File: config.mk
export PLATFORM = ihp-sg13g2
export DESIGN_NAME = memory_arbiter
export DESIGN_NICKNAME = d
export VERILOG_FILES = /design/src/rtl/mem_arb_pkg.sv /design/src/rtl/mem_arb_pick.sv /design/src/rtl/memory_arbiter.sv
export SDC_FILE = /design/constraint.sdc
export NUM_CORES = 1
export LEC_CHECK = 0
export BUFFER_PORTS_ARGS = -buffer_cell sg13g2_buf_2
export CORE_UTILIZATION = 54
export CTS_BUF_LIST = sg13g2_buf_4
export CTS_CLUSTER_DIAMETER = 80
export DETAILED_ROUTE_END_ITERATION = 8
export PLACE_DENSITY = 0.89
export SETUP_SLACK_MARGIN = 0.02
export SYNTH_ARGS = -nofsm -noshare
export SYNTH_HDL_FRONTEND = slang
export SYNTH_SLANG_ARGS = --single-unit
File: constraint.sdc
create_clock -name clock -period 2.05 [get_ports clock]
set_clock_uncertainty 0.1 [all_clocks]
set_input_delay 0.1025 -clock clock [delete_from_list [all_inputs] [get_ports clock]]
set_output_delay 0.1025 -clock clock [all_outputs]
set_load 0.005 [all_outputs]
File: src/rtl/mem_arb_pkg.sv
// Shared encodings for the memory arbiter: access sizes, FSM states and the
// access-size to beat-count mapping.
package mem_arb_pkg;

  localparam logic [1:0] ACC_1W  = 2'b00;
  localparam logic [1:0] ACC_4W  = 2'b01;
  localparam logic [1:0] ACC_8W  = 2'b10;
  localparam logic [1:0] ACC_16W = 2'b11;

  typedef enum logic [1:0] {
    ST_IDLE  = 2'b00,
    ST_XFER  = 2'b01,
    ST_DRAIN = 2'b10
  } arb_state_t;

  function automatic logic [4:0] beat_count(input logic [1:0] size);
    logic [4:0] n;
    case (size)
      ACC_1W:  n = 5'd1;
      ACC_4W:  n = 5'd4;
      ACC_8W:  n = 5'd8;
      ACC_16W: n = 5'd16;
      default: n = 5'd1;
    endcase
    return n;
  endfunction

endpackage

File: src/rtl/mem_arb_pick.sv
// Two-way request picker for the memory arbiter. With ARB_ROUND_ROBIN_EN
// defined it alternates on contention; otherwise dm has fixed priority.
module mem_arb_pick
  import mem_arb_pkg::*;
(
`ifdef ARB_ROUND_ROBIN_EN
  input  logic clock,
  input  logic reset,
  input  logic update,
`endif
  input  logic if_req,
  input  logic dm_req,
  output logic gnt_if,
  output logic gnt_dm
);

  logic prefer_dm_s;

`ifdef ARB_ROUND_ROBIN_EN
  logic prefer_dm_r;

  // Favour the port that was not granted last; dm is favoured out of reset.
  always_ff @(posedge clock) begin
    if (reset) begin
      prefer_dm_r <= 1'b1;
    end else if (update) begin
      prefer_dm_r <= gnt_if;
    end
  end

  assign prefer_dm_s = prefer_dm_r;
`else
  assign prefer_dm_s = 1'b1;
`endif

  // One-hot grant; a lone requester always wins regardless of preference.
  always_comb begin
    gnt_dm = 1'b0;
    gnt_if = 1'b0;
    if (dm_req && (prefer_dm_s || !if_req)) begin
      gnt_dm = 1'b1;
    end else if (if_req) begin
      gnt_if = 1'b1;
    end else begin
      gnt_dm = 1'b0;
      gnt_if = 1'b0;
    end
  end

endmodule

File: src/rtl/memory_arbiter.sv
// Shares one single-port memory between instruction fetch and data access,
// sequencing 1/4/8/16-word bursts. Optional macro: ARB_ROUND_ROBIN_EN.
module memory_arbiter
  import mem_arb_pkg::*;
#(
  parameter int ADDR_W = 32,
  parameter int DATA_W = 32
) (
  input  logic              clock,
  input  logic              reset,
  input  logic              if_req,
  input  logic [ADDR_W-1:0] if_addr,
  input  logic [1:0]        if_size,
  output logic              if_gnt,
  output logic              if_rvalid,
  output logic              if_done,
  input  logic              dm_req,
  input  logic [ADDR_W-1:0] dm_addr,
  input  logic [1:0]        dm_size,
  input  logic              dm_rw,
  input  logic [DATA_W-1:0] dm_wdata,
  output logic              dm_gnt,
  output logic              dm_wready,
  output logic              dm_rvalid,
  output logic              dm_done,
  output logic [DATA_W-1:0] rdata,
  output logic [ADDR_W-1:0] mem_address,
  output logic [DATA_W-1:0] mem_data_in,
  output logic [1:0]        mem_access_size,
  output logic              mem_rw,
  output logic              mem_enable,
  input  logic              mem_busy,
  input  logic [DATA_W-1:0] mem_data_out
);

  localparam logic [ADDR_W-1:0] WORD_MASK = {{(ADDR_W-2){1'b1}}, 2'b00};

  arb_state_t        state_r;
  logic              owner_dm_r;
  logic [4:0]        beats_left_r;
  logic [ADDR_W-1:0] mem_address_r;
  logic [1:0]        mem_access_size_r;
  logic              mem_rw_r;
  logic              mem_enable_r;
  logic              if_gnt_r, dm_gnt_r;
  logic              if_rvalid_r, dm_rvalid_r;
  logic              if_done_r, dm_done_r;
  logic [DATA_W-1:0] rdata_r;

  logic start_s, pick_if_s, pick_dm_s, accept_s, write_phase_s;

  assign start_s       = (state_r == ST_IDLE) && !mem_busy && (if_req || dm_req);
  assign accept_s      = (state_r == ST_XFER) && !mem_busy;
  assign write_phase_s = (state_r == ST_XFER) && !mem_rw_r;

  mem_arb_pick u_pick (
`ifdef ARB_ROUND_ROBIN_EN
    .clock  (clock),
    .reset  (reset),
    .update (start_s),
`endif
    .if_req (if_req),
    .dm_req (dm_req),
    .gnt_if (pick_if_s),
    .gnt_dm (pick_dm_s)
  );

  // Transaction sequencer: latch request in IDLE, step beats in XFER, signal done in DRAIN.
  always_ff @(posedge clock) begin
    if (reset) begin
      state_r           <= ST_IDLE;
      owner_dm_r        <= 1'b0;
      beats_left_r      <= 5'd0;
      mem_address_r     <= '0;
      mem_access_size_r <= 2'b00;
      mem_rw_r          <= 1'b0;
      mem_enable_r      <= 1'b0;
      if_gnt_r          <= 1'b0;
      dm_gnt_r          <= 1'b0;
      if_rvalid_r       <= 1'b0;
      dm_rvalid_r       <= 1'b0;
      if_done_r         <= 1'b0;
      dm_done_r         <= 1'b0;
      rdata_r           <= '0;
    end else begin
      if_gnt_r    <= 1'b0;
      dm_gnt_r    <= 1'b0;
      if_rvalid_r <= 1'b0;
      dm_rvalid_r <= 1'b0;
      if_done_r   <= 1'b0;
      dm_done_r   <= 1'b0;
      case (state_r)
        ST_IDLE: begin
          if (start_s) begin
            state_r           <= ST_XFER;
            owner_dm_r        <= pick_dm_s;
            if_gnt_r          <= pick_if_s;
            dm_gnt_r          <= pick_dm_s;
            mem_enable_r      <= 1'b1;
            // Fetches are always reads.
            mem_rw_r          <= pick_dm_s ? dm_rw : 1'b1;
            mem_access_size_r <= pick_dm_s ? dm_size : if_size;
            mem_address_r     <= (pick_dm_s ? dm_addr : if_addr) & WORD_MASK;
            beats_left_r      <= beat_count(pick_dm_s ? dm_size : if_size) - 5'd1;
          end
        end
        ST_XFER: begin
          if (accept_s) begin
            if (mem_rw_r) begin
              rdata_r     <= mem_data_out;
              if_rvalid_r <= !owner_dm_r;
              dm_rvalid_r <= owner_dm_r;
            end
            if (beats_left_r == 5'd0) begin
              state_r      <= ST_DRAIN;
              mem_enable_r <= 1'b0;
              if_done_r    <= !owner_dm_r;
              dm_done_r    <= owner_dm_r;
            end else begin
              beats_left_r  <= beats_left_r - 5'd1;
              mem_address_r <= mem_address_r + ADDR_W'(4);
            end
          end
        end
        ST_DRAIN: begin
          state_r <= ST_IDLE;
        end
        default: begin
          state_r      <= ST_IDLE;
          mem_enable_r <= 1'b0;
        end
      endcase
    end
  end

  // Write data passes straight through so the memory sees it with the beat it belongs to.
  always_comb begin
    if (write_phase_s) begin
      mem_data_in = dm_wdata;
    end else begin
      mem_data_in = '0;
    end
    dm_wready = write_phase_s && !mem_busy;
  end

  assign if_gnt          = if_gnt_r;
  assign dm_gnt          = dm_gnt_r;
  assign if_rvalid       = if_rvalid_r;
  assign dm_rvalid       = dm_rvalid_r;
  assign if_done         = if_done_r;
  assign dm_done         = dm_done_r;
  assign rdata           = rdata_r;
  assign mem_address     = mem_address_r;
  assign mem_access_size = mem_access_size_r;
  assign mem_rw          = mem_rw_r;
  assign mem_enable      = mem_enable_r;

endmodule

# After elaboration in Yosys (flattened, before gate mapping)
# Index checks and enable logic that the tools add are counted.
dict set report classes {
  add_sub_neg 3
  multipliers 0
  div_mod_pow 0
  magnitude_cmp 0
  n_eq_ne 9
  shifts 0
  mux 26
  bitwise 7
  n_reduce_logical 22
}
# op count
set ops {}
lappend ops {{32-bit 2-to-1 mux} 5}
lappend ops {{32-bit case mux with 2 select lines} 1}
lappend ops {{32-bit by 3-bit adder with 32-bit output, second input constant} 1}
lappend ops {{5-bit 2-to-1 mux} 6}
lappend ops {{5-bit case mux with 4 select lines} 1}
lappend ops {{4-bit OR reduction} 3}
lappend ops {{5-bit case mux with 2 select lines} 1}
lappend ops {{5-bit by 1-bit subtractor with 5-bit output, second input constant} 2}
lappend ops {{2-bit 2-to-1 mux} 4}
lappend ops {{4-bit AND reduction} 2}
lappend ops {{1-bit inverter} 7}
lappend ops {{2-bit equality test, second input constant} 3}
lappend ops {{1-bit 2-to-1 mux} 6}
lappend ops {{2-bit inequality test, second input constant} 3}
lappend ops {{3-bit AND reduction} 2}
lappend ops {{1-bit logical AND} 5}
lappend ops {{5-bit logical NOT} 1}
lappend ops {{2-bit by 1-bit equality test with 1-bit output, second input constant} 2}
lappend ops {{2-bit logical NOT} 2}
lappend ops {{2-bit case mux with 2 select lines} 1}
lappend ops {{1-bit logical NOT} 3}
lappend ops {{1-bit case mux with 3 select lines} 1}
lappend ops {{3-bit OR reduction} 1}
lappend ops {{2-bit by 1-bit inequality test with 1-bit output, second input constant} 1}
lappend ops {{other kinds (3)} 3}
dict set report word_totals {
  ff_bits 82
  latch_bits 0
  ramBits 0
  mem_bits_ro 0
  in_bits 138
  out_inout_bits 107
  word_cells 81
  mem_count 0
}

# Depth between registers and ports, before layout
dict set report logic_depth {
  ltp_word 10
  mapped_depth 9
  ltp_nobuf 5
}

# Modules after synthesis
# Synthesis repeated with hierarchy kept, for this count alone.
dict set report hier_totals {
  cells_unflattened 601
  area_unflattened_um2 8937.5
}
# mod instances cells_each area_each_um2 seq_area_each_um2
set modules_own_cells {}
lappend modules_own_cells {memory_arbiter 1 599 8917.6 3919.1}
lappend modules_own_cells {mem_arb_pick 1 2 20.0 0.0}

# Least setup slack after synthesis
# No wires, ideal clock.
dict set report synth_timing {
  path_type {register to register}
  start {register mem_address_r[4] (netlist: mem_address[4])}
  end {register mem_address_r[29] (netlist: mem_address[29])}
  setup_time_ns 0.125
  arrival_ns 1.146
  required_time_ns 1.825
  setup_slack_ns 0.678
  path_stages_with_launch 9
  path_buffers 3
  period_less_slack_ns 1.372
  path_cell_list {dfrbpq_1 > buf_8 > nand4_1 > buf_4 > nor4_2 > buf_8 > nand4_1 > mux2_1 > o21ai_1}
}
dict set report synth_between {
  elab_chain_len 4
}
# item line_no
set synth_lines {}
lappend synth_lines {{start: declaration} memory_arbiter.sv:41} ;# logic [ADDR_W-1:0] mem_address_r;
lappend synth_lines {{start signal: assignment} memory_arbiter.sv:103} ;# mem_address_r <= (pick_dm_s ? dm_addr : if_addr) & WORD_MASK;
lappend synth_lines {{start signal: assignment} memory_arbiter.sv:121} ;# mem_address_r <= mem_address_r + ADDR_W'(4);
lappend synth_lines {{32-bit by 3-bit adder with 32-bit output} memory_arbiter.sv:121}
lappend synth_lines {{32-bit 2-to-1 mux} memory_arbiter.sv:114} ;# if (beats_left_r == 5'd0) begin
lappend synth_lines {{32-bit 2-to-1 mux} memory_arbiter.sv:108} ;# if (accept_s) begin
lappend synth_lines {{32-bit case mux with 2 select lines} memory_arbiter.sv:92} ;# case (state_r)
# No other way between the ends. The select of a mux whose other input is x is not followed.
# A chain may end at the register's enable or synchronous reset.

# Final worst setup path
dict set report layout_timing {
  start {input port dm_req}
  end {register mem_address_r[13] (netlist: mem_address[13])}
}
dict set report layout_between {
  elab_chain_len 4
  word_cells_on_any_way 8
  cone_classes {eq/ne (1); mux (4); reduce/logical (3)}
}
# item line_no
set layout_lines {}
lappend layout_lines {{start: declaration} memory_arbiter.sv:17} ;# input logic dm_req,
lappend layout_lines {{1-bit 2-to-1 mux or 1-bit logical OR (tied branches)} {mem_arb_pick.sv:40, memory_arbiter.sv:52}}
lappend layout_lines {{32-bit 2-to-1 mux or 1-bit logical AND (tied branches)} {memory_arbiter.sv:103, memory_arbiter.sv:52}}
lappend layout_lines {{32-bit 2-to-1 mux or 2-bit inequality test (tied branches)} n/a}
lappend layout_lines {{32-bit case mux with 2 select lines or 4-bit AND reduction (tied branches)} n/a}
# Several ways; a longest one is shown, not always the timed one. The select of a mux whose other input is x is not followed.

==> qor.csv <==
stage,metric,value,unit
status,run status,finished with violations,
status,violated checks,max-fanout violations,
clocking,H-tree depth,4,
power_and_ir_drop,part of the power in registers,0.639,
synthesis,Synth area leader,dfrbpq_1,
setup_path,crit-path cells,dlygate4sd3_1 -> buf_2 -> nor3_1 -> or3_1 -> a21o_1 -> buf_2 -> buf_1 -> o21ai_1 -> a21oi_1,
detailed_routing,DR vias,5940,
synthesis,largest cells by area after synthesis,"dfrbpq_1, a21oi_1, nand2_1",
detailed_routing,via/cell ratio,5.98,
final_layout,area of the multi-input gates,4410,µm²
synthesis,Post-synth top cells,"nand2_1, a21oi_1, dfrbpq_1",
final_layout,register area,3920,µm²
setup_path,worst-path maximum fanout,8,
die,DIE HEIGHT,163,µm
power_and_ir_drop,Clock power frac,0.186,
setup_path,Critical-path top delay cell,dlygate4sd3_1,
setup_path,Crit Reg-Reg Endpoint,mem_address[13],
die,core area,15900,µm²
setup_path,CP peak stage delay,0.39,ns
power_and_ir_drop,combinational fraction of design power,0.175,
synthesis,top_reg_cell synth,dfrbpq_1,
timing,Least-Margin Pin Slew,0.311,ns
timing,Final period util,0.859,
detailed_routing,DR WL Metal3,11500,µm
run,Max Cap Violations,0,
hold_path,Hold WC Path Type,in2reg,
setup_path,"Req. time, crit path",2.11,ns
timing,max-fanout violation count,1,
detailed_routing,wire length on Metal2,14300,µm
final_layout,Synth-to-Final Area Change,39.8,%
timing,final worst path period need,1.76,ns
power_and_ir_drop,peak supply drop,4.78,mV
timing,"Setup violations, final",0,
timing,Hold Worst Slack,0.0208,ns
setup_path,Setup crit end,mem_address[13],
timing,slew margin rel.,0.876,
setup_path,Critical Path Stages,9,
clocking,cts bufs inserted,17,
place,GP Congestion,0.577,
detailed_routing,post-route ant nets,0,
grt,GRT Resource Usage Total,0.137,
setup_path,CP bufs+invs,4,
synthesis,Syn Inst Count,619,
clocking,Worst-Skew Late Latency,0.29,ns
synthesis,Synth Area per Inst,14.4,µm²
setup_path,WP data arrival,1.82,ns
detailed_routing,routed wire length,27600,µm
power_and_ir_drop,Switching Fraction,0.213,
timing,Final Hold Fails,0,
grt,grt total ovfl,0,
place,dpl hpwl,20100,µm
final_layout,share of cells above drive strength 1,0.261,
grt,vias in the first global route,5766,
grt,first-pass GRT wire length,41400,µm
synthesis,Cell variety after synth,33,
die,Initial Utilization,0.558,
die,row count,33,
clocking,clock tree buffer depth,2,
final_layout,nets,1133,
power_and_ir_drop,P_sw,763,µW
place,I/O Buffers,238,
timing,fin. max-slew vios,0,
setup_path,crit-path most repeated cell,buf_2,
detailed_routing,# DRC,0,
setup_path,critical path's top delay family,buffers and inverters,
die,# IOs,245,
setup_path,Crit Path Category,in2reg,
clocking,clk slew on worst S/H paths,0.05,ns
synthesis,YS warnings,1,
clocking,CTS-repair resized insts,0,
timing,maximum clock frequency,568,MHz
timing,Fin Setup TNS,0,ns
clocking,Root Buffer,buf_4,
setup_path,R2R setup slack,0.34,ns
die,Die X-Extent,163,µm
grt,initial antenna violation count,0,
grt,pin count of the biggest net entering global routing,17,
final_layout,Diodes inserted,0,
detailed_routing,initial DRC count,545,
setup_path,r2r startpoint,beats_left_r[3],
clocking,CTS tree,done,
final_layout,Util after Layout,0.781,
timing,RSZ-0062 raised after global routing,false,
synthesis,"count leader, synth",nand2_1,
synthesis,Mapped Area,8890,µm²
detailed_routing,drt pass-1 iters,5,
clocking,# clock sinks,80,
synthesis,flop and latch count out of synthesis,80,
synthesis,sequential cell area fraction in the yosys report,0.441,
die,well tap count,0,
power_and_ir_drop,Pleak,308,nW
setup_path,worst reg-to-reg path cell count,7,
setup_path,Setup crit end kind,register,
synthesis,post-synth top area share,0.441,
power_and_ir_drop,total power,3.58,mW
setup_path,Setup crit start kind,primary input,
power_and_ir_drop,internal power,2.82,mW
detailed_routing,wire length on Metal4,1810,µm
detailed_routing,DR WL/cell,27.8,µm
power_and_ir_drop,PwrDens,288,nW/µm²
final_layout,fill cell count,665,
setup_path,CP Launch Point,dm_req,
die,total die area,26700,µm²
-- how the worst min path moves through the flow --
stage | cells after the start | to | slack, ns | from
floorplan | 1 | if_gnt | 0.10 | if_req
global route | 3 | dm_done | 0.009 | reset
global placement | 3 | rdata[25] | 0.17 | mem_data_out[25]
finish | 3 | dm_done | 0.02 | reset
detailed placement | 3 | rdata[8] | 0.18 | mem_data_out[8]
CTS | 4 | mem_address[14] | 0.01 | dm_addr[14]
-- registers in the layout, summed over array words and instances, names as in the netlist --
register         count
beats_left_r         5
dm_done              1
dm_gnt               1
dm_rvalid            1
if_done              1
if_gnt               1
if_rvalid            1
mem_access_size      2
mem_address         30
mem_enable           1
mem_rw               1
owner_dm_r           1
rdata               32
state_r              2
-- per-layer routing --
layer / part of all wire / GRT usage / up-vias
Metal1: - / - / 2857
Metal2: 0.52 / 0.358 / 2780
Metal3: 0.42 / 0.196 / 301
Metal4: 0.065 / 0.0122 / 2
Metal5: 0.00051 / 0 / -
-- through the flow --
stage	worst slack, ns	cell area [µm²]	instances
2_1_floorplan	0.678	9470	699
6_report	0.289	12400	993
4_1_cts	0.339	12400	993
5_1_grt	0.185	12400	993
3_5_place_dp	0.444	11600	939
3_3_place_gp	0.486	11600	939
-- what timing repair did --
item / in CTS / in global routing
hold endpoints to repair: 36 / 0
setup buffers: 0 / 0
hold buffers: 37 / 0
-- worst register-to-register path, stage by stage (launching register included) --
cell and delay, ns:
dfrbpq_1 0.23, or4_1 0.24, nor2_1 0.20, a21o_1 0.27, buf_2 0.18, buf_1 0.18, o21ai_1 0.11, a21oi_1 0.09
-- kinds of logic (layout without fill, tap and decap cells) --
kind of cell              Yosys count  in the layout  share of synthesized area
AOI/OAI and AO/OA                 150            150                      0.161
xor gates and xnor gates            1              1                    0.00163
buffers and inverters              70            364                     0.0622
DFF                                80             80                      0.441
muxes                              23             23                     0.0469
other                               2             82                    0.00163
and+or+nand+nor                   293            293                      0.286
-- power groups by stage --
stage	sequential (mW)	clock [mW]	combinational, mW
finish	2.29	0.666	0.627
global route	2.29	0.735	0.686
CTS	2.29	0.661	0.604
detailed placement	2.31	0	0.557
global placement	2.31	0	0.539
floorplan	2.29	0	0.312
-- layout make-up --
type / instances / share of cell area
flip-flops and latches: 80 / 0.315
clock buffers: 17 / 0.0198
multi-input cells: 467 / 0.354
inverters: 12 / 0.00525
repair buffers: 335 / 0.257
tie cells: 82 / 0.0479
-- cell usage in the layout (no fill, tap or decap), drive strengths merged --
| cell | n |
|---|---|
| mux2 | 23 |
| inv | 12 |
| dfrbpq | 80 |
| nand2b | 6 |
| nor4 | 8 |
| tielo | 2 |
| and2 | 48 |
| buf | 315 |
| and3 | 7 |
| a22oi | 5 |
| nor3 | 29 |
| nor2 | 42 |
| a21oi | 90 |
| or2 | 2 |
| o21ai | 42 |
| and4 | 5 |
| or4 | 2 |
| nand2 | 99 |
| nand4 | 15 |
| nor2b | 3 |
| dlygate4sd3 | 37 |
| a221oi | 6 |
| nand3b | 1 |
| tiehi | 80 |
| a21o | 7 |
| nand3 | 22 |
| xnor2 | 1 |
| or3 | 4 |
Note: power is estimated with default switching activity, not from simulation.
